This design was run with a modified .lib file in place of the original IHP SG13G2 PDK's. Gate delays, capacitances and power were changed (see the excerpt below), so these are not the results of the original IHP SG13G2. The PDK's .lef, .gds and wire RC files are unchanged.

==> config.mk <==
export PLATFORM = ihp-sg13g2
export DESIGN_NAME = sram_controller
export DESIGN_NICKNAME = d
export VERILOG_FILES = /design/src/rtl/sram_controller.sv
export SDC_FILE = /design/constraint.sdc
export NUM_CORES = 1
export LEC_CHECK = 0
export BUFFER_PORTS_ARGS = -buffer_cell sg13g2_buf_2
export CELL_PAD_IN_SITES_DETAIL_PLACEMENT = 0
export CELL_PAD_IN_SITES_GLOBAL_PLACEMENT = 2
export CORE_ASPECT_RATIO = 1.5
export CORE_MARGIN = 20
export CORE_UTILIZATION = 35
export CTS_BUF_LIST = sg13g2_buf_8
export DETAILED_ROUTE_END_ITERATION = 8
export LIB_FILES = /design/modified/sg13g2_stdcell_typ_1p20V_25C.lib
export PLACE_DENSITY_LB_ADDON = 0.1
export RECOVER_POWER = 50
export SYNTH_ARGS = -nofsm -noshare
export SYNTH_HDL_FRONTEND = slang
export SYNTH_SLANG_ARGS = --single-unit
==> constraint.sdc <==
create_clock -name clk -period 1.4 [get_ports clk]
set_clock_uncertainty 0.15 [all_clocks]
set_input_delay 0.28 -clock clk [delete_from_list [all_inputs] [get_ports clk]]
set_output_delay 0.28 -clock clk [all_outputs]
set_load 0.005 [all_outputs]
==> src/rtl/sram_controller.sv <==
`default_nettype none
// ============================================================================
// Module      : sram_controller
// Description : MEM-stage data-memory responder. Each 32-bit word request is
//               performed as two 16-bit accesses (low half, then high half)
//               on an external SRAM, followed by WAIT_CYCLES idle cycles.
//               'ready' stays low until the access completes and is used by
//               the pipeline as ~freeze.
//               Optional feature macro: SRAM_POSTED_WRITE_EN (posted writes
//               acknowledged in IDLE and completed in the background).
// Revision    : 1.0 - initial release
// ============================================================================
module sram_controller #(
  parameter int DATA_BASE   = 1024,
  parameter int WAIT_CYCLES = 2
) (
  input  logic        clk,
  input  logic        rst,
  input  logic        rd_en,
  input  logic        wr_en,
  input  logic [31:0] address,
  input  logic [31:0] write_data,
  output logic [31:0] read_data,
  output logic        ready,
  output logic [17:0] sram_addr,
  output logic        sram_we_n,
  output logic [15:0] sram_dq_out,
  output logic        sram_dq_oe,
  input  logic [15:0] sram_dq_in
);

  typedef enum logic [2:0] {
    S_IDLE   = 3'd0,
    S_ACC_LO = 3'd1,
    S_ACC_HI = 3'd2,
    S_WAIT   = 3'd3,
    S_DONE   = 3'd4
  } state_t;

  localparam logic [31:0] BASE_ADDR = DATA_BASE;
  localparam bit          HAS_WAIT  = (WAIT_CYCLES != 0);
  localparam logic [3:0]  WAIT_LAST = (WAIT_CYCLES == 0) ? 4'd0 : 4'(WAIT_CYCLES - 1);

`ifdef SRAM_POSTED_WRITE_EN
  localparam bit POSTED = 1'b1;
`else
  localparam bit POSTED = 1'b0;
`endif

  state_t      state_q, state_d;
  logic [16:0] word_q, word_d;
  logic [31:0] wdata_q, wdata_d;
  logic        is_wr_q, is_wr_d;
  logic [3:0]  wait_cnt_q, wait_cnt_d;
  logic [31:0] read_data_q, read_data_d;
  logic [17:0] sram_addr_q, sram_addr_d;
  logic        sram_we_n_q, sram_we_n_d;
  logic [15:0] sram_dq_out_q, sram_dq_out_d;
  logic        sram_dq_oe_q, sram_dq_oe_d;

  logic        w_req;
  logic [16:0] w_word;

  // Addresses below DATA_BASE wrap modulo 2^32 on purpose; no range check.
  assign w_req  = rd_en | wr_en;
  assign w_word = 17'((address - BASE_ADDR) >> 2);

  // Next-state, SRAM pin and ready logic; pin values are registered so they
  // are computed one cycle ahead of the phase that uses them.
  always_comb begin
    state_d       = state_q;
    word_d        = word_q;
    wdata_d       = wdata_q;
    is_wr_d       = is_wr_q;
    wait_cnt_d    = wait_cnt_q;
    read_data_d   = read_data_q;
    sram_addr_d   = sram_addr_q;
    sram_we_n_d   = sram_we_n_q;
    sram_dq_out_d = sram_dq_out_q;
    sram_dq_oe_d  = sram_dq_oe_q;
    ready         = 1'b0;

    case (state_q)
      S_IDLE: begin
        // Posted writes are acknowledged immediately; a write wins over a read.
        ready = POSTED ? (wr_en | ~rd_en) : ~w_req;
        if (w_req) begin
          word_d        = w_word;
          wdata_d       = write_data;
          is_wr_d       = wr_en;
          sram_addr_d   = {w_word, 1'b0};
          sram_we_n_d   = ~wr_en;
          sram_dq_oe_d  = wr_en;
          sram_dq_out_d = wr_en ? write_data[15:0] : 16'h0000;
          state_d       = S_ACC_LO;
        end
      end
      S_ACC_LO: begin
        sram_addr_d   = {word_q, 1'b1};
        sram_we_n_d   = ~is_wr_q;
        sram_dq_oe_d  = is_wr_q;
        sram_dq_out_d = is_wr_q ? wdata_q[31:16] : 16'h0000;
        if (!is_wr_q) read_data_d[15:0] = sram_dq_in;
        state_d       = S_ACC_HI;
      end
      S_ACC_HI: begin
        sram_we_n_d   = 1'b1;
        sram_dq_oe_d  = 1'b0;
        sram_dq_out_d = 16'h0000;
        if (!is_wr_q) read_data_d[31:16] = sram_dq_in;
        wait_cnt_d    = 4'd0;
        if (HAS_WAIT)                state_d = S_WAIT;
        else if (POSTED && is_wr_q)  state_d = S_IDLE;
        else                         state_d = S_DONE;
      end
      S_WAIT: begin
        if (wait_cnt_q == WAIT_LAST) begin
          wait_cnt_d = 4'd0;
          state_d    = (POSTED && is_wr_q) ? S_IDLE : S_DONE;
        end else begin
          wait_cnt_d = wait_cnt_q + 4'd1;
        end
      end
      S_DONE: begin
        ready   = 1'b1;
        state_d = S_IDLE;
      end
      default: state_d = S_IDLE;
    endcase

    // The pipeline must not freeze while reset is held.
    if (rst) ready = 1'b1;
  end

  // State and output registers with synchronous reset.
  always_ff @(posedge clk) begin
    if (rst) begin
      state_q       <= S_IDLE;
      word_q        <= 17'd0;
      wdata_q       <= 32'd0;
      is_wr_q       <= 1'b0;
      wait_cnt_q    <= 4'd0;
      read_data_q   <= 32'd0;
      sram_addr_q   <= 18'd0;
      sram_we_n_q   <= 1'b1;
      sram_dq_out_q <= 16'h0000;
      sram_dq_oe_q  <= 1'b0;
    end else begin
      state_q       <= state_d;
      word_q        <= word_d;
      wdata_q       <= wdata_d;
      is_wr_q       <= is_wr_d;
      wait_cnt_q    <= wait_cnt_d;
      read_data_q   <= read_data_d;
      sram_addr_q   <= sram_addr_d;
      sram_we_n_q   <= sram_we_n_d;
      sram_dq_out_q <= sram_dq_out_d;
      sram_dq_oe_q  <= sram_dq_oe_d;
    end
  end

  assign read_data   = read_data_q;
  assign sram_addr   = sram_addr_q;
  assign sram_we_n   = sram_we_n_q;
  assign sram_dq_out = sram_dq_out_q;
  assign sram_dq_oe  = sram_dq_oe_q;

endmodule
`default_nettype wire

==> ihp-sg13g2_excerpts/config.mk <==
# From ihp-sg13g2/config.mk (excerpt)
# The design's config.mk overrides what is set with ?=.
export DONT_USE_CELLS += \
sg13g2_lgcp_1 \
sg13g2_sighold \
sg13g2_slgcp_1 \
sg13g2_dfrbp_2
export IO_PLACER_V ?= Metal2
export IO_PLACER_H ?= Metal3
export MIN_ROUTING_LAYER    ?= Metal2
export MAX_ROUTING_LAYER    ?= Metal5
==> ihp-sg13g2_excerpts/tech.lef <==
# From ihp-sg13g2/lef/sg13g2_tech.lef (excerpt)
LAYER Metal1
  TYPE ROUTING ;
  DIRECTION HORIZONTAL ;
  PITCH 0.42 ;
  WIDTH 0.16 ;
END Metal1
LAYER Metal2
  TYPE ROUTING ;
  DIRECTION VERTICAL ;
  PITCH 0.48 ;
  WIDTH 0.20 ;
END Metal2
LAYER Metal3
  TYPE ROUTING ;
  DIRECTION HORIZONTAL ;
  PITCH 0.42 ;
  WIDTH 0.20 ;
END Metal3
LAYER Metal4
  TYPE ROUTING ;
  DIRECTION VERTICAL ;
  PITCH 0.48 ;
  WIDTH 0.20 ;
END Metal4
LAYER Metal5
  TYPE ROUTING ;
  DIRECTION HORIZONTAL ;
  PITCH 0.42 ;
  WIDTH 0.20 ;
END Metal5
# From ihp-sg13g2/lef/sg13g2_stdcell.lef (excerpt)
SITE CoreSite
  CLASS CORE ;
  SIZE 0.48 BY 3.78 ;
END CoreSite
==> ihp-sg13g2_excerpts/setRC.tcl <==
# From ihp-sg13g2/setRC.tcl (excerpt)
# kohm/um and pF/um, for estimates until the routed wires are extracted.
set_layer_rc -layer Metal2 -resistance 2.53519E-03 -capacitance 1.69121E-04
set_layer_rc -layer Metal3 -resistance 1.54329E-03 -capacitance 1.82832E-04
set_layer_rc -layer Metal4 -resistance 6.31424E-04 -capacitance 1.66454E-04
set_layer_rc -layer Metal5 -resistance 6.84051E-04 -capacitance 8.57431E-05
set_wire_rc -signal -resistance 2.07259E-03 -capacitance 1.73072E-04
set_wire_rc -clock -resistance 2.48603E-03 -capacitance 1.44812E-04
==> ihp-sg13g2_excerpts/modified/cells.lib <==
/* modified .lib (not the original values) */
/* Excerpt of the modified library that the flow read. Cells: for some kinds of gate, the type with
   the most total area after synthesis of the first run. Some cells of the worst setup path after
   layout of the first run are included. Delay tables are given for some arcs of that path, cut to
   the rows and columns near its slews and loads. Of an arc's conditions, only those that set its
   delay on the path are kept. Further tables are examples, with their first few index points only.
   Other cells, attributes and tables are omitted. */
/* /design/modified/sg13g2_stdcell_typ_1p20V_25C.lib (modified) */
library (sg13g2_stdcell_typ_1p20V_25C) {
  delay_model : table_lookup;
  capacitive_load_unit (1,pf);
  leakage_power_unit : "1pW";
  time_unit : "1ns";
  voltage_unit : "1V";
  nom_voltage : 1.2;
  power_lut_template (POWER_7x7ds1) {
    variable_1 : input_transition_time;
    variable_2 : total_output_net_capacitance;
  }
  lu_table_template (TIMING_DELAY_7x7ds1) {
    variable_1 : input_net_transition;
    variable_2 : total_output_net_capacitance;
  }
  power_lut_template (passive_POWER_7x1ds1) {
    variable_1 : input_transition_time;
  }
  cell (sg13g2_a21oi_1) {
    area : 9.072;
    cell_leakage_power : 133.938;
    pin (Y) {
      direction : "output";
      function : "!((A1*A2)+B1)";
      max_capacitance : 0.3;
      timing () {
        related_pin : "A1";
        timing_sense : negative_unate;
        timing_type : combinational;
        cell_rise (TIMING_DELAY_7x7ds1) {
          index_1 ("0.0186, 0.0966, 0.174");
          index_2 ("0.001, 0.0234");
          values ( \
            "0.0351826, 0.134027", \
            "0.0544859, 0.158371", \
            "0.0650524, 0.178839" \
          );
        }
      }
      internal_power () {
        related_pin : "B1";
        rise_power (POWER_7x7ds1) {
          index_1 ("0.0186, 0.0966, 0.174");
          index_2 ("0.001, 0.0234, 0.039");
          values ( \
            "0.00326307, 0.00391413, 0.00385407", \
            "0.00317658, 0.00355201, 0.0036219", \
            "0.00340066, 0.00344063, 0.00352721" \
          );
        }
      }
    }
    pin (A1) {
      direction : "input";
      capacitance : 0.00424963;
    }
    pin (A2) {
      direction : "input";
      capacitance : 0.00429978;
    }
    pin (B1) {
      direction : "input";
      capacitance : 0.00405839;
    }
  }
  cell (sg13g2_and2_1) {
    area : 9.072;
    cell_leakage_power : 90.8226;
    pin (X) {
      direction : "output";
      function : "(A*B)";
      max_capacitance : 0.3;
      timing () {
        related_pin : "A";
        timing_sense : positive_unate;
        timing_type : combinational;
        cell_rise (TIMING_DELAY_7x7ds1) {
          index_1 ("0.0186, 0.0966, 0.174");
          index_2 ("0.001, 0.0234, 0.039");
          values ( \
            "0.053038, 0.108066, 0.143028", \
            "0.0787898, 0.134596, 0.169498", \
            "0.0956888, 0.152156, 0.187238" \
          );
        }
      }
    }
    pin (A) {
      direction : "input";
      capacitance : 0.00335618;
    }
    pin (B) {
      direction : "input";
      capacitance : 0.00334768;
    }
  }
  cell (sg13g2_buf_1) {
    area : 7.2576;
    cell_leakage_power : 110.317;
    pin (X) {
      direction : "output";
      function : "A";
      max_capacitance : 0.3;
    }
    pin (A) {
      direction : "input";
      capacitance : 0.00314611;
    }
  }
  cell (sg13g2_buf_4) {
    area : 14.5152;
    pin (X) {
      direction : "output";
      function : "A";
      max_capacitance : 1.2;
      timing () {
        related_pin : "A";
        timing_sense : positive_unate;
        timing_type : combinational;
        cell_rise (TIMING_DELAY_7x7ds1) {
          index_1 ("0.0186, 0.0966, 0.174");
          index_2 ("0.001, 0.0936, 0.156");
          values ( \
            "0.0453521, 0.0937421, 0.121916", \
            "0.0720397, 0.121187, 0.149214", \
            "0.0909242, 0.141654, 0.169573" \
          );
        }
      }
    }
    pin (A) {
      direction : "input";
      capacitance : 0.00514599;
    }
  }
  cell (sg13g2_dfrbpq_1) {
    area : 48.9888;
    cell_leakage_power : 638.145;
    pin (Q) {
      direction : "output";
      function : "IQ";
      max_capacitance : 0.3;
      timing () {
        related_pin : "CLK";
        timing_sense : non_unate;
        timing_type : rising_edge;
        cell_fall (TIMING_DELAY_7x7ds1) {
          index_1 ("0.0186, 0.0966");
          index_2 ("0.001, 0.0234, 0.039");
          values ( \
            "0.157371, 0.2133, 0.248606", \
            "0.195732, 0.25179, 0.287235" \
          );
        }
      }
    }
    pin (CLK) {
      direction : "input";
      capacitance : 0.00307434;
      internal_power () {
        rise_power (passive_POWER_7x1ds1) {
          index_1 ("0.0186, 0.0966");
          values ( \
            "0.0151341, 0.0146049" \
          );
        }
      }
    }
    pin (D) {
      direction : "input";
      capacitance : 0.00157578;
    }
    pin (RESET_B) {
      direction : "input";
      capacitance : 0.00564619;
    }
    ff (IQ,IQN) {
      clear : "RESET_B'";
      clocked_on : "CLK";
      next_state : "D";
    }
  }
  cell (sg13g2_inv_1) {
    area : 5.4432;
    cell_leakage_power : 50.4026;
    pin (Y) {
      direction : "output";
      function : "!(A)";
      max_capacitance : 0.3;
      timing () {
        related_pin : "A";
        timing_sense : negative_unate;
        timing_type : combinational;
        cell_rise (TIMING_DELAY_7x7ds1) {
          index_1 ("0.0186, 0.0966");
          index_2 ("0.001, 0.0234, 0.039");
          values ( \
            "0.0119275, 0.0492402, 0.0743195", \
            "0.0231034, 0.0738798, 0.0999584" \
          );
        }
      }
    }
    pin (A) {
      direction : "input";
      capacitance : 0.00358431;
    }
  }
  cell (sg13g2_nand2_1) {
    area : 7.2576;
    cell_leakage_power : 68.2463;
    pin (Y) {
      direction : "output";
      function : "!(A*B)";
      max_capacitance : 0.3;
      timing () {
        related_pin : "A";
        timing_sense : negative_unate;
        timing_type : combinational;
        cell_rise (TIMING_DELAY_7x7ds1) {
          index_1 ("0.0186, 0.0966, 0.174");
          index_2 ("0.001, 0.0234");
          values ( \
            "0.0213549, 0.0816487", \
            "0.0410833, 0.121742", \
            "0.0509285, 0.15351" \
          );
        }
      }
      internal_power () {
        related_pin : "B";
        rise_power (POWER_7x7ds1) {
          index_1 ("0.0186, 0.0966, 0.174");
          index_2 ("0.001, 0.0234, 0.039");
          values ( \
            "0.00322249, 0.00346623, 0.00342545", \
            "0.00297048, 0.00324134, 0.00324993", \
            "0.00316267, 0.00313947, 0.00320077" \
          );
        }
      }
    }
    pin (A) {
      direction : "input";
      capacitance : 0.00369399;
    }
    pin (B) {
      direction : "input";
      capacitance : 0.00381199;
    }
  }
  cell (sg13g2_nor3_1) {
    area : 9.072;
    cell_leakage_power : 105.543;
    pin (Y) {
      direction : "output";
      function : "!(A+B+C)";
      max_capacitance : 0.3;
      timing () {
        related_pin : "C";
        timing_sense : negative_unate;
        timing_type : combinational;
        cell_rise (TIMING_DELAY_7x7ds1) {
          index_1 ("0.0966, 0.174");
          index_2 ("0.001, 0.0234, 0.039");
          values ( \
            "0.0687381, 0.245375, 0.363324", \
            "0.082902, 0.271456, 0.389136" \
          );
        }
      }
    }
    pin (A) {
      direction : "input";
      capacitance : 0.00403471;
    }
    pin (B) {
      direction : "input";
      capacitance : 0.00404983;
    }
    pin (C) {
      direction : "input";
      capacitance : 0.00388434;
    }
  }
  cell (sg13g2_o21ai_1) {
    area : 9.072;
    cell_leakage_power : 120.308;
    pin (Y) {
      direction : "output";
      function : "!((A1+A2)*B1)";
      max_capacitance : 0.3;
      timing () {
        related_pin : "B1";
        timing_sense : negative_unate;
        timing_type : combinational;
        when : "(!A1 * A2)";
        cell_fall (TIMING_DELAY_7x7ds1) {
          index_1 ("0.0966, 0.174");
          index_2 ("0.001, 0.0234");
          values ( \
            "0.0451605, 0.145116", \
            "0.0548737, 0.174819" \
          );
        }
      }
    }
    pin (A1) {
      direction : "input";
      capacitance : 0.00380985;
    }
    pin (A2) {
      direction : "input";
      capacitance : 0.00377488;
    }
    pin (B1) {
      direction : "input";
      capacitance : 0.00362688;
    }
  }
  cell (sg13g2_or2_1) {
    area : 9.072;
    pin (X) {
      direction : "output";
      function : "(A+B)";
      max_capacitance : 0.3;
      timing () {
        related_pin : "B";
        timing_sense : positive_unate;
        timing_type : combinational;
        cell_fall (TIMING_DELAY_7x7ds1) {
          index_1 ("0.0966, 0.174");
          index_2 ("0.0234, 0.039");
          values ( \
            "0.154242, 0.184634", \
            "0.174555, 0.205143" \
          );
        }
      }
    }
    pin (A) {
      direction : "input";
      capacitance : 0.00278969;
    }
    pin (B) {
      direction : "input";
      capacitance : 0.00259575;
    }
  }
  cell (sg13g2_or4_1) {
    area : 14.5152;
    cell_leakage_power : 117.904;
    pin (X) {
      direction : "output";
      function : "(A+B+C+D)";
      max_capacitance : 0.3;
    }
    pin (A) {
      direction : "input";
      capacitance : 0.00292427;
    }
    pin (B) {
      direction : "input";
      capacitance : 0.00282178;
    }
    pin (C) {
      direction : "input";
      capacitance : 0.00278476;
    }
    pin (D) {
      direction : "input";
      capacitance : 0.00269199;
    }
  }
  cell (sg13g2_tiehi) {
    area : 7.2576;
    cell_leakage_power : 65.6147;
    pin (L_HI) {
      direction : "output";
      function : "1";
    }
  }
  cell (sg13g2_xnor2_1) {
    area : 14.5152;
    cell_leakage_power : 134.389;
    pin (Y) {
      direction : "output";
      function : "!(A^B)";
      max_capacitance : 0.3;
      timing () {
        related_pin : "A";
        timing_sense : non_unate;
        timing_type : combinational;
        cell_rise (TIMING_DELAY_7x7ds1) {
          index_1 ("0.0186, 0.0966, 0.174");
          index_2 ("0.001, 0.0234");
          values ( \
            "0.0429729, 0.147268", \
            "0.0647309, 0.172681", \
            "0.0782473, 0.19463" \
          );
        }
      }
    }
    pin (A) {
      direction : "input";
      capacitance : 0.00719589;
    }
    pin (B) {
      direction : "input";
      capacitance : 0.00651304;
    }
  }
}
(results with the modified .lib)
## Word level (Yosys, flattened, before mapping)

Cells that the tools add are included.

- Register bits after elaboration: 125
- Input bits: 84
- Output and inout bits: 69
- Word-level logic and storage cells: 51

- Add/subtract/negate cells: 2
- Equality and inequality tests: 7
- Muxes and demuxes: 17
- Bitwise logic cells: 4
- Reductions and logical operators: 10

Operators with widths:

| operator | number |
|---|---|
| 16-bit two-way mux | 3 |
| 16-bit one-hot mux with 3 select lines | 1 |
| 18-bit one-hot mux with 2 select lines | 1 |
| 19-bit by 11-bit subtractor with 19-bit output, second input constant | 1 |
| 18-bit two-way mux | 1 |
| 3-bit one-hot mux with 4 select lines | 1 |
| 2-bit AND reduction | 6 |
| 4-bit one-hot mux with 2 select lines | 1 |
| 3-bit by 2-bit == test with 1-bit output, second input constant | 2 |
| 3-bit two-way mux | 2 |
| 1-bit one-hot mux with 3 select lines | 2 |
| 4-bit by 1-bit adder with 4-bit output, second input constant | 1 |
| 4-bit by 1-bit == test with 1-bit output, second input constant | 1 |
| 4-bit two-way mux | 1 |
| 2-bit inequality test, second input constant | 2 |
| 2-bit nonzero test | 2 |
| 3-bit by 1-bit == test with 1-bit output, second input constant | 1 |
| 3-bit == test, second input constant | 1 |
| 3-bit logical NOT | 1 |
| 1-bit two-way mux | 3 |
| 1-bit inverter | 3 |
| 3-bit nonzero test | 1 |
| 1-bit one-hot mux with 2 select lines | 1 |
| 1-bit OR | 1 |

## Depth between registers and ports, before layout

Gate-level depths: netlist of the first run.

- Word-level depth: 4
- Gate-level depth with buffers: 7

## Worst setup path after synthesis of the first run

Ideal clock, no wire load.

- Path type: input -> register
- Start: in wr_en
- End: reg sram_dq_out_q[10] (netlist: sram_dq_out[10])
- Library setup time: 0.130 ns
- Data arrival time: 0.837 ns
- Slack: 0.284 ns
- Stages on the path: 6
- Cells stage by stage: nor4_1 or3_1 buf_2 buf_4 a221oi_1 nor3_1

- Cells in the longest elaborated chain, start to end: 3

RTL lines:

| element | line | source |
|---|---|---|
| start, declared | 20 | `input logic wr_en,` |
| 16-bit two-way mux / 1-bit OR (equally long branches) | 94, 65 |  |
| 16-bit two-way mux / 2-bit inequality test (equally long branches) | -- |  |
| 16-bit one-hot mux with 3 select lines / 2-bit AND reduction (equally long branches) | -- |  |
| end signal, assigned | 157 | `sram_dq_out_q <= sram_dq_out_d;` |
| end, declared | 58 | `logic [15:0] sram_dq_out_q, sram_dq_out_d;` |

Several ways; a longest one is shown, not always the timed one. The select of a mux whose other input is x is not followed.
A chain may end at the register's enable or synchronous reset.

## Final worst setup path of the first run

- Start: reg state_q[2]
- End: reg word_q[16]

- Cells in the longest elaborated chain, start to end: 2

RTL lines:

| element | line | source |
|---|---|---|
| start, declared | 50 | `state_t state_q, state_d;` |
| start signal, assigned | 149 | `state_q <= state_d;` |
| 3-bit logical NOT | 83 | `case (state_q)` |
| 2-bit AND reduction (no source line) | -- |  |
| end signal, assigned | 150 | `word_q <= word_d;` |
| end, declared | 51 | `logic [16:0] word_q, word_d;` |

Every way passes these cells.

## Cells and area after synthesis of the first run, for the excerpt's cell types

Cells by type:

| cell | number | area of all instances (um^2) |
|---|---|---|
| dfrbpq_1 | 109 | 5339.8 |
| nand2_1 | 131 | 950.7 |
| a21oi_1 | 96 | 870.9 |
| nor3_1 | 24 | 217.7 |
| buf_1 | 26 | 188.7 |
| o21ai_1 | 12 | 108.9 |
| buf_4 | 4 | 58.1 |
| inv_1 | 7 | 38.1 |
| or4_1 | 2 | 29.0 |
| xnor2_1 | 2 | 29.0 |
| and2_1 | 3 | 27.2 |
| or2_1 | 2 | 18.1 |
| tiehi | 1 | 7.3 |
| types not in the excerpt (18) | 97 | 1044.5 |
| all cells | 516 | 8928.0 |

## Cell delays on the worst setup path of the routed design of the first run

Loads are pin plus wire capacitance. Wire resistance can move a delay away from a plain table lookup.

- Path type: register -> register
- Launch clock arrival: 0.1539 ns

Arc by arc:

| cell | arc | transitions | wire delay to the input (ns) | slew at the input (ns) | fanout | output load (pF) | cell delay (ns) | arrival at the output (ns) |
|---|---|---|---|---|---|---|---|---|
| dfrbpq_1 | CLK to Q | rise to fall | 0.0000 | 0.0207 | 7 | 0.0322 | 0.2339 | 0.3879 |
| or2_1 | B to X | fall to fall | 0.0005 | 0.1064 | 5 | 0.0371 | 0.1833 | 0.5716 |
| nor3_1 | C to Y | fall to rise | 0.0002 | 0.1058 | 2 | 0.0104 | 0.1449 | 0.7167 |
| buf_4 | A to X | rise to rise | 0.0001 | 0.1455 | 7 | 0.0501 | 0.1095 | 0.8264 |
| buf_1 | A to X | rise to rise | 0.0021 | 0.0440 | 7 | 0.0360 | 0.1032 | 0.9317 |
| o21ai_1 | B1 to Y | rise to fall | 0.0003 | 0.0974 | 2 | 0.0205 | 0.1320 | 1.0639 |
| a21oi_1 | A1 to Y | fall to rise | 0.0006 | 0.1210 | 1 | 0.0034 | 0.0695 | 1.1340 |

- Data arrival time: 1.1340 ns
- Required time: 1.2808 ns
- Slack: 0.1468 ns

(results with the modified .lib)
==> impl_metrics.json, run 1 <==
{
  "outcome": "finished with violations",
  "violations": "max-fanout violations",
  "vias": 4154,
  "fmax_ghz": 0.798,
  "syn2layout_area_growth_pct": 27.9,
  "vdd_drop_max_mv": 12.3,
  "synthCells": 516,
  "clk_pin_slew_worst_paths_ps": 20,
  "rows": 51,
  "dp.cells": 780,
  "min_to": "wdata_q[24]",
  "worstPathMaxFanout": 7,
  "p_seq_share_pct": 64.4,
  "ys_ff_latch": 109,
  "critical_path_arrival_ps": 1130,
  "post_cts_resized": 0,
  "slew_violations": 0,
  "hold_slack_ps": 111,
  "final_cell_mix": "131 x nand2_1, 116 x buf_1, 109 x dfrbpq_1, 109 x tiehi, 96 x a21oi_1",
  "htreeDepth": 4,
  "grt_max_degree": 17,
  "leakagePower_uw": 1.00,
  "dp_hpwl_um": 16100,
  "start_kind": "flip-flop",
  "track_usage_pct": 6.73,
  "coreArea_mm2": 0.0251,
  "setup_viol": 0,
  "hold_start": "write_data[24]",
  "postLayoutSetupSlackWorst_ps": 147,
  "die_y_um": 236,
  "internal-power_uw": 8520,
  "min_delay_path_depth": 3,
  "place_congestion": 0.544,
  "first_iter_violations": 163,
  "maxCapViolCount": 0,
  "fin_nets": 883,
  "r2r-start": "state_q[2]",
  "grt_pass1_vias": 4538,
  "drive_above_1_share_pct": 12.8,
  "overflow": 0,
  "cts_buffers": 17,
  "antenna_found_initial": 0,
  "diodes": 0,
  "rr_worst_depth": 6,
  "cts_hold_buf": 0,
  "insertion_delay_ps": 160,
  "grt_setup_unrepaired": "no",
  "total_power_uw": 10400,
  "yosysUniqueCellTypes": 31,
  "ant_nets": 0,
  "grt_pass1_wl_um": 30200,
  "relSlewSlack_pct": 88.9,
  "criticalPathCategory": "flip-flop to flip-flop",
  "dp_slack_ps": 168,
  "crit_buf_inv": 2,
  "final_common_cell": "nand2_1",
  "p_sw_uw": 1870,
  "cts_max_path_buffers": 2,
  "rr_endpoint": "word_q[16]",
  "slowest_delay_ps": 230,
  "worstPathRequired_ps": 1280,
  "min_period_ps": 1250,
  "drt-wirelength-per-cell_um": 24.3,
  "reg2reg_setup_slack_ps": 150,
  "io_pins": 153,
  "worst_slew_pin_slew_ps": 279,
  "clock-sinks": 109,
  "drv_fanout": 1,
  "syn_avg_cell_area_um2": 17.3,
  "post-route-period-util_pct": 89.5,
  "ys_warn_count": 1,
  "cts_tree": "built",
  "crit_family": "simple AND/OR/NAND/NOR gates",
  "root_buffer": "buf_8",
  "firstDrtPassIters": 4,
  "n_tap_cell": 0,
  "fin_cells": 800,
  "postCtsSetupRepairBufs": 0,
  "tns_ps": 0,
  "syn_area_mm2": 0.00893,
  "die_area_mm2": 0.0402,
  "viasPerCell": 5.19,
  "finalHoldViolCount": 0,
  "power_switching_share_pct": 18.0,
  "comb_power_share_pct": 15.2,
  "die_w_um": 170,
  "portBuffers": 137,
  "hold_path.class": "input port to flip-flop",
  "ys_seq_area_share_pct": 59.8,
  "clkPwrFrac_pct": 20.4,
  "initial_utilization_pct": 35.6,
  "cp-end-kind": "flip-flop",
  "power_density_mw_per_mm2": 910,
  "cp_cell_sequence": "or2_1 > nor3_1 > buf_4 > buf_1 > o21ai_1 > a21oi_1",
  "drcViolationCount": 0,
  "wl_um": 19400,
  "critical-path-slowest-cell": "dfrbpq_1"
}
==> layer usage <==
metal   vias to the layer above  wire, um  GRT usage [%]
Metal1                     2314         -              -
Metal2                     1822     10200           16.3
Metal3                       18      9150           11.2
Metal4                        0        71              0
Metal5                        -         0              0
==> power groups by stage <==
stage / clock [uW] / sequential (uW) / combinational, uW
floorplan: 0 / 6700 / 990
global placement: 0 / 6730 / 1660
detailed placement: 0 / 6730 / 1680
CTS: 2180 / 6700 / 1680
global route: 2290 / 6720 / 1760
finish: 2120 / 6690 / 1580
==> metrics by stage <==
step	instance area (um^2)	util (%)
final	11400	45.5
after floorplan	9710	-
after global placement	11100	44.4
after global routing	11400	45.5
after CTS	11500	46.1
after detailed placement	11100	44.4
==> state kept, by name (all words and copies together) (netlist names) <==
register,flops
read_data,32
word_q,17
sram_dq_out,16
sram_dq_oe,1
sram_we_n,1
wdata_q,16
state_q,3
is_wr_q,1
sram_addr,18
wait_cnt_q,4
==> cell families after synthesis <==
kind of cell,synth area share [%]
and+or+nand+nor,19.4
AOI/OAI and AO/OA,16.1
DFF,59.8
buffers and inverters,4.17
xor gates and xnor gates,0.488
other,0.0813
==> worst min-delay path: cells and delay by family <==
kind	cells	cell delay (ps)
simple gates	1	30
compound gates	1	40
buf+inv	1	40
==> worst max-delay path by stage <==
stage	from	end	slack, ps	cells after the start
after floorplan	wr_en	sram_dq_out[10]	280	6
after global placement	wr_en	sram_we_n	180	7
after detailed placement	state_q[1]	wdata_q[16]	170	7
after CTS	state_q[1]	wdata_q[16]	160	7
after global routing	state_q[1]	wdata_q[31]	50	7
final	state_q[2]	word_q[16]	150	6
==> synth_stat cells <==
| library cell | number | area share, % |
|---|---|---|
| and2_1 | 3 | 0.30 |
| nor3_2 | 5 | 0.91 |
| nand3_1 | 3 | 0.30 |
| dfrbpq_1 | 109 | 60 |
| nor2_1 | 29 | 2.4 |
| buf_4 | 4 | 0.65 |
| a21o_1 | 3 | 0.43 |
| nand2_1 | 131 | 11 |
| or4_1 | 2 | 0.33 |
| nor2b_1 | 3 | 0.30 |
| nor2_2 | 1 | 0.12 |
| or2_1 | 2 | 0.20 |
| buf_8 | 1 | 0.26 |
| inv_1 | 7 | 0.43 |
| buf_2 | 7 | 0.71 |
| buf_1 | 26 | 2.1 |
| nand2b_2 | 1 | 0.16 |
| a21oi_1 | 96 | 9.8 |
| nand4_1 | 1 | 0.12 |
| nor3_1 | 24 | 2.4 |
| xor2_1 | 1 | 0.16 |
| nand2b_1 | 4 | 0.41 |
| or3_1 | 1 | 0.14 |
| xnor2_1 | 2 | 0.33 |
| nor4_2 | 1 | 0.24 |
| a22oi_1 | 17 | 2.1 |
| a221oi_1 | 16 | 2.6 |
| tiehi | 1 | 0.081 |
| nand3b_1 | 1 | 0.14 |
| nor4_1 | 2 | 0.24 |
| o21ai_1 | 12 | 1.2 |
==> final cells by class <==
cell class / count / area [um^2]
tie: 109 / 791
timing repair buffer: 194 / 1630
sequential: 109 / 5340
fill: 1577 / 13700
clock inverter: 3 / 16.3
multi-input combinational: 361 / 3200
clock buffer: 17 / 401
inverter: 7 / 38.1
Note: power is estimated with default switching activity, not from simulation.
==> run 2, diff against run 1 <==
--- a/config.mk
+++ b/config.mk
@@ -5,12 +5,13 @@
 export SDC_FILE = /design/constraint.sdc
 export NUM_CORES = 1
 export LEC_CHECK = 0
+export ABC_AREA = 1
 export BUFFER_PORTS_ARGS = -buffer_cell sg13g2_buf_2
 export CELL_PAD_IN_SITES_DETAIL_PLACEMENT = 0
 export CELL_PAD_IN_SITES_GLOBAL_PLACEMENT = 2
 export CORE_ASPECT_RATIO = 1.5
 export CORE_MARGIN = 20
-export CORE_UTILIZATION = 35
+export CORE_UTILIZATION = 34
 export CTS_BUF_LIST = sg13g2_buf_8
 export DETAILED_ROUTE_END_ITERATION = 8
 export LIB_FILES = /design/modified/sg13g2_stdcell_typ_1p20V_25C.lib
(results with the modified .lib)
==> run 2 against run 1 <==
Effect of this change:
- final cell count increased by 2.1%
- synthesized cell count up 2.3%
- combinational power shrank 32%
- worst hold slack worse by 7.0 ps
- largest cell class unchanged
- fmax decreased by 0.63%
- worst setup slack lost 7.9 ps
- global-route usage decreased by 0.089 points
- the flow still finishes with violations (max-fanout violations)
==> impl_metrics.json, run 2 <==
{
  "outcome": "finished with violations",
  "violations": "max-fanout violations",
  "reg2reg_setup_slack_ps": 140,
  "die_area_mm2": 0.0406,
  "ys_warn_count": 1,
  "firstDrtPassIters": 5,
  "diodes": 0,
  "cts_buffers": 17,
  "drt-wirelength-per-cell_um": 23.7,
  "r2r-start": "state_q[0]",
  "cts_hold_buf": 0,
  "ant_nets": 0,
  "portBuffers": 137,
  "first_iter_violations": 147,
  "fin_util_pct": 44.7,
  "syn_area_mm2": 0.00880,
  "maxCapViolCount": 0,
  "worstPathMaxFanout": 8,
  "ys_ff_latch": 109,
  "postCtsSetupRepairBufs": 0,
  "metal3_usage_pct": 10.6,
  "clk_pin_slew_worst_paths_ps": 20,
  "rr_endpoint": "sram_dq_out[0]",
  "power_density_mw_per_mm2": 860,
  "min_to": "is_wr_q",
  "hold_start": "wr_en",
  "fin_cells": 817,
  "post_cts_resized": 0,
  "io_pins": 153,
  "synthCells": 528,
  "vias": 4201,
  "dp_hpwl_um": 15600,
  "synth-main-ff-cell": "dfrbpq_1",
  "fmax_ghz": 0.793,
  "postLayoutSetupSlackWorst_ps": 139,
  "grt_max_degree": 17,
  "yosys.area.top_type": "dfrbpq_1",
  "hold_path.class": "input port to flip-flop",
  "post-route-period-util_pct": 90.1,
  "root_buffer": "buf_8",
  "wl_um": 19400,
  "clock-sinks": 109,
  "drcViolationCount": 0,
  "cts_tree": "built",
  "slew_violations": 0,
  "tns_ps": 0,
  "relSlewSlack_pct": 92.7,
  "final_common_cell": "buf_1",
  "htreeDepth": 4,
  "coreArea_mm2": 0.0253,
  "overflow": 0,
  "grt-busiest-layer": "Metal2",
  "yosysUniqueCellTypes": 22,
  "ys_seq_area_share_pct": 60.7,
  "die_y_um": 237,
  "fin_nets": 900,
  "dpl-instance-area_mm2": 0.0110,
  "grt_setup_unrepaired": "no",
  "ys_top_cells_by_count": "109 x dfrbpq_1, 96 x a21oi_1, 95 x inv_1",
  "syn2layout_area_growth_pct": 28.3,
  "place_congestion": 0.522,
  "grt_pass1_vias": 4454,
  "drive_above_1_share_pct": 11.4,
  "setup_viol": 0,
  "largest_reg_flops": 32,
  "insertion_delay_ps": 160,
  "rows": 51,
  "use_metal4_pct": 0,
  "start_kind": "flip-flop",
  "final_cell_mix": "123 x buf_1, 109 x dfrbpq_1, 109 x tiehi",
  "grt.metal2_usage_pct": 16.6,
  "stdcell_area_mm2": 0.0113,
  "initial_utilization_pct": 34.8,
  "leakagePower_uw": 1.02,
  "syn_avg_cell_area_um2": 16.7,
  "grt_pass1_wl_um": 29900,
  "drv_fanout": 1,
  "worst_slew_pin_slew_ps": 184,
  "yosysMostFrequentCell": "dfrbpq_1",
  "synth_top_area_share_pct": 60.7,
  "dp.cells": 797,
  "synth_area_leaders": "dfrbpq_1 61%, a21oi_1 9.9%, inv_1 5.9%",
  "worstPathRequired_ps": 1280,
  "finalHoldViolCount": 0,
  "min_period_ps": 1260,
  "dp_slack_ps": 93.5,
  "min_delay_path_depth": 3,
  "cts_max_path_buffers": 2,
  "critical_path_arrival_ps": 1150,
  "cp-end-kind": "flip-flop",
  "track_usage_pct": 6.64,
  "rr_worst_depth": 10,
  "n_tap_cell": 0,
  "viasPerCell": 5.14,
  "die_w_um": 171,
  "vdd_drop_max_mv": 13.1,
  "criticalPathCategory": "flip-flop to flip-flop",
  "antenna_found_initial": 0
}
run 2: changes by cell type in the layout (fill, tap and decap cells not counted), moves of 2 or more:
cell | previous run | this run
nor3_2 | 4 | 1
or2_1 | 2 | 0
o21ai_1 | 12 | 57
buf_8 | 22 | 17
nor4_1 | 2 | 0
inv_1 | 10 | 98
or4_1 | 2 | 0
and2_1 | 3 | 0
nor2b_1 | 3 | 19
buf_1 | 116 | 123
nor3_1 | 25 | 17
nand2_1 | 131 | 19
nor2_1 | 29 | 31
run 2: metrics by stage:
stage               hold WS, ps  power, uW
floorplan                   103       7150
global placement            108       7680
detailed placement          110       7700
CTS                        93.2       9860
global route               92.3      10000
finish                      104       9710
run 2: worst max-delay path by stage:
| stage | to | depth (start not counted) | slack [ps] | from |
|---|---|---|---|---|
| 2_1_floorplan | sram_addr[16] | 6 | 180 | address[10] |
| 3_3_place_gp | word_q[15] | 9 | 120 | address[10] |
| 3_5_place_dp | wdata_q[26] | 9 | 90 | wr_en |
| 4_1_cts | sram_dq_out[0] | 10 | 130 | state_q[0] |
| 5_1_grt | sram_dq_out[7] | 10 | 20 | state_q[0] |
| 6_report | sram_dq_out[0] | 10 | 140 | state_q[0] |
run 2: cells by family (layout without fill, tap and decap cells):
family | Yosys count | count (layout) | share of synthesized area [%]
and+or+nand+nor | 99 | 99 | 9.36
other | 1 | 109 | 0.0825
DFF | 109 | 109 | 60.7
buffers and inverters | 128 | 309 | 8.64
AOI/OAI and AO/OA | 190 | 190 | 21.1
xor gates and xnor gates | 1 | 1 | 0.165
run 2: final cells by class:
class / count / area [um^2]
clock inverter: 3 / 16.3
multi-input combinational: 290 / 2690
clock buffer: 17 / 401
timing repair buffer: 194 / 1540
sequential: 109 / 5340
tie: 109 / 791
fill: 1624 / 14000
inverter: 95 / 517
run 2: critical path, cell delays in order, from the launching register on:
cell and delay [ps]:
dfrbpq_1 200, inv_1 50, nor2_1 70, nand2_1 90
inv_1 120, a21oi_1 60, nand2_1 70, inv_1 40
buf_1 100, a221oi_1 130, nor3_1 50
run 2: power breakdown:
group / total [uW] / internal [uW] / switching, uW
Clock: 2130 / 1280 / 852
Combinational: 1070 / 455 / 617
Sequential: 6510 / 6380 / 125
Total: 9710 / 8120 / 1590
run 2: per-layer routing:
metal | vias up | wire [um]
Metal3 | 21 | 8990
Metal2 | 1866 | 10200
Metal5 | - | 0
Metal4 | 0 | 121
Metal1 | 2314 | -
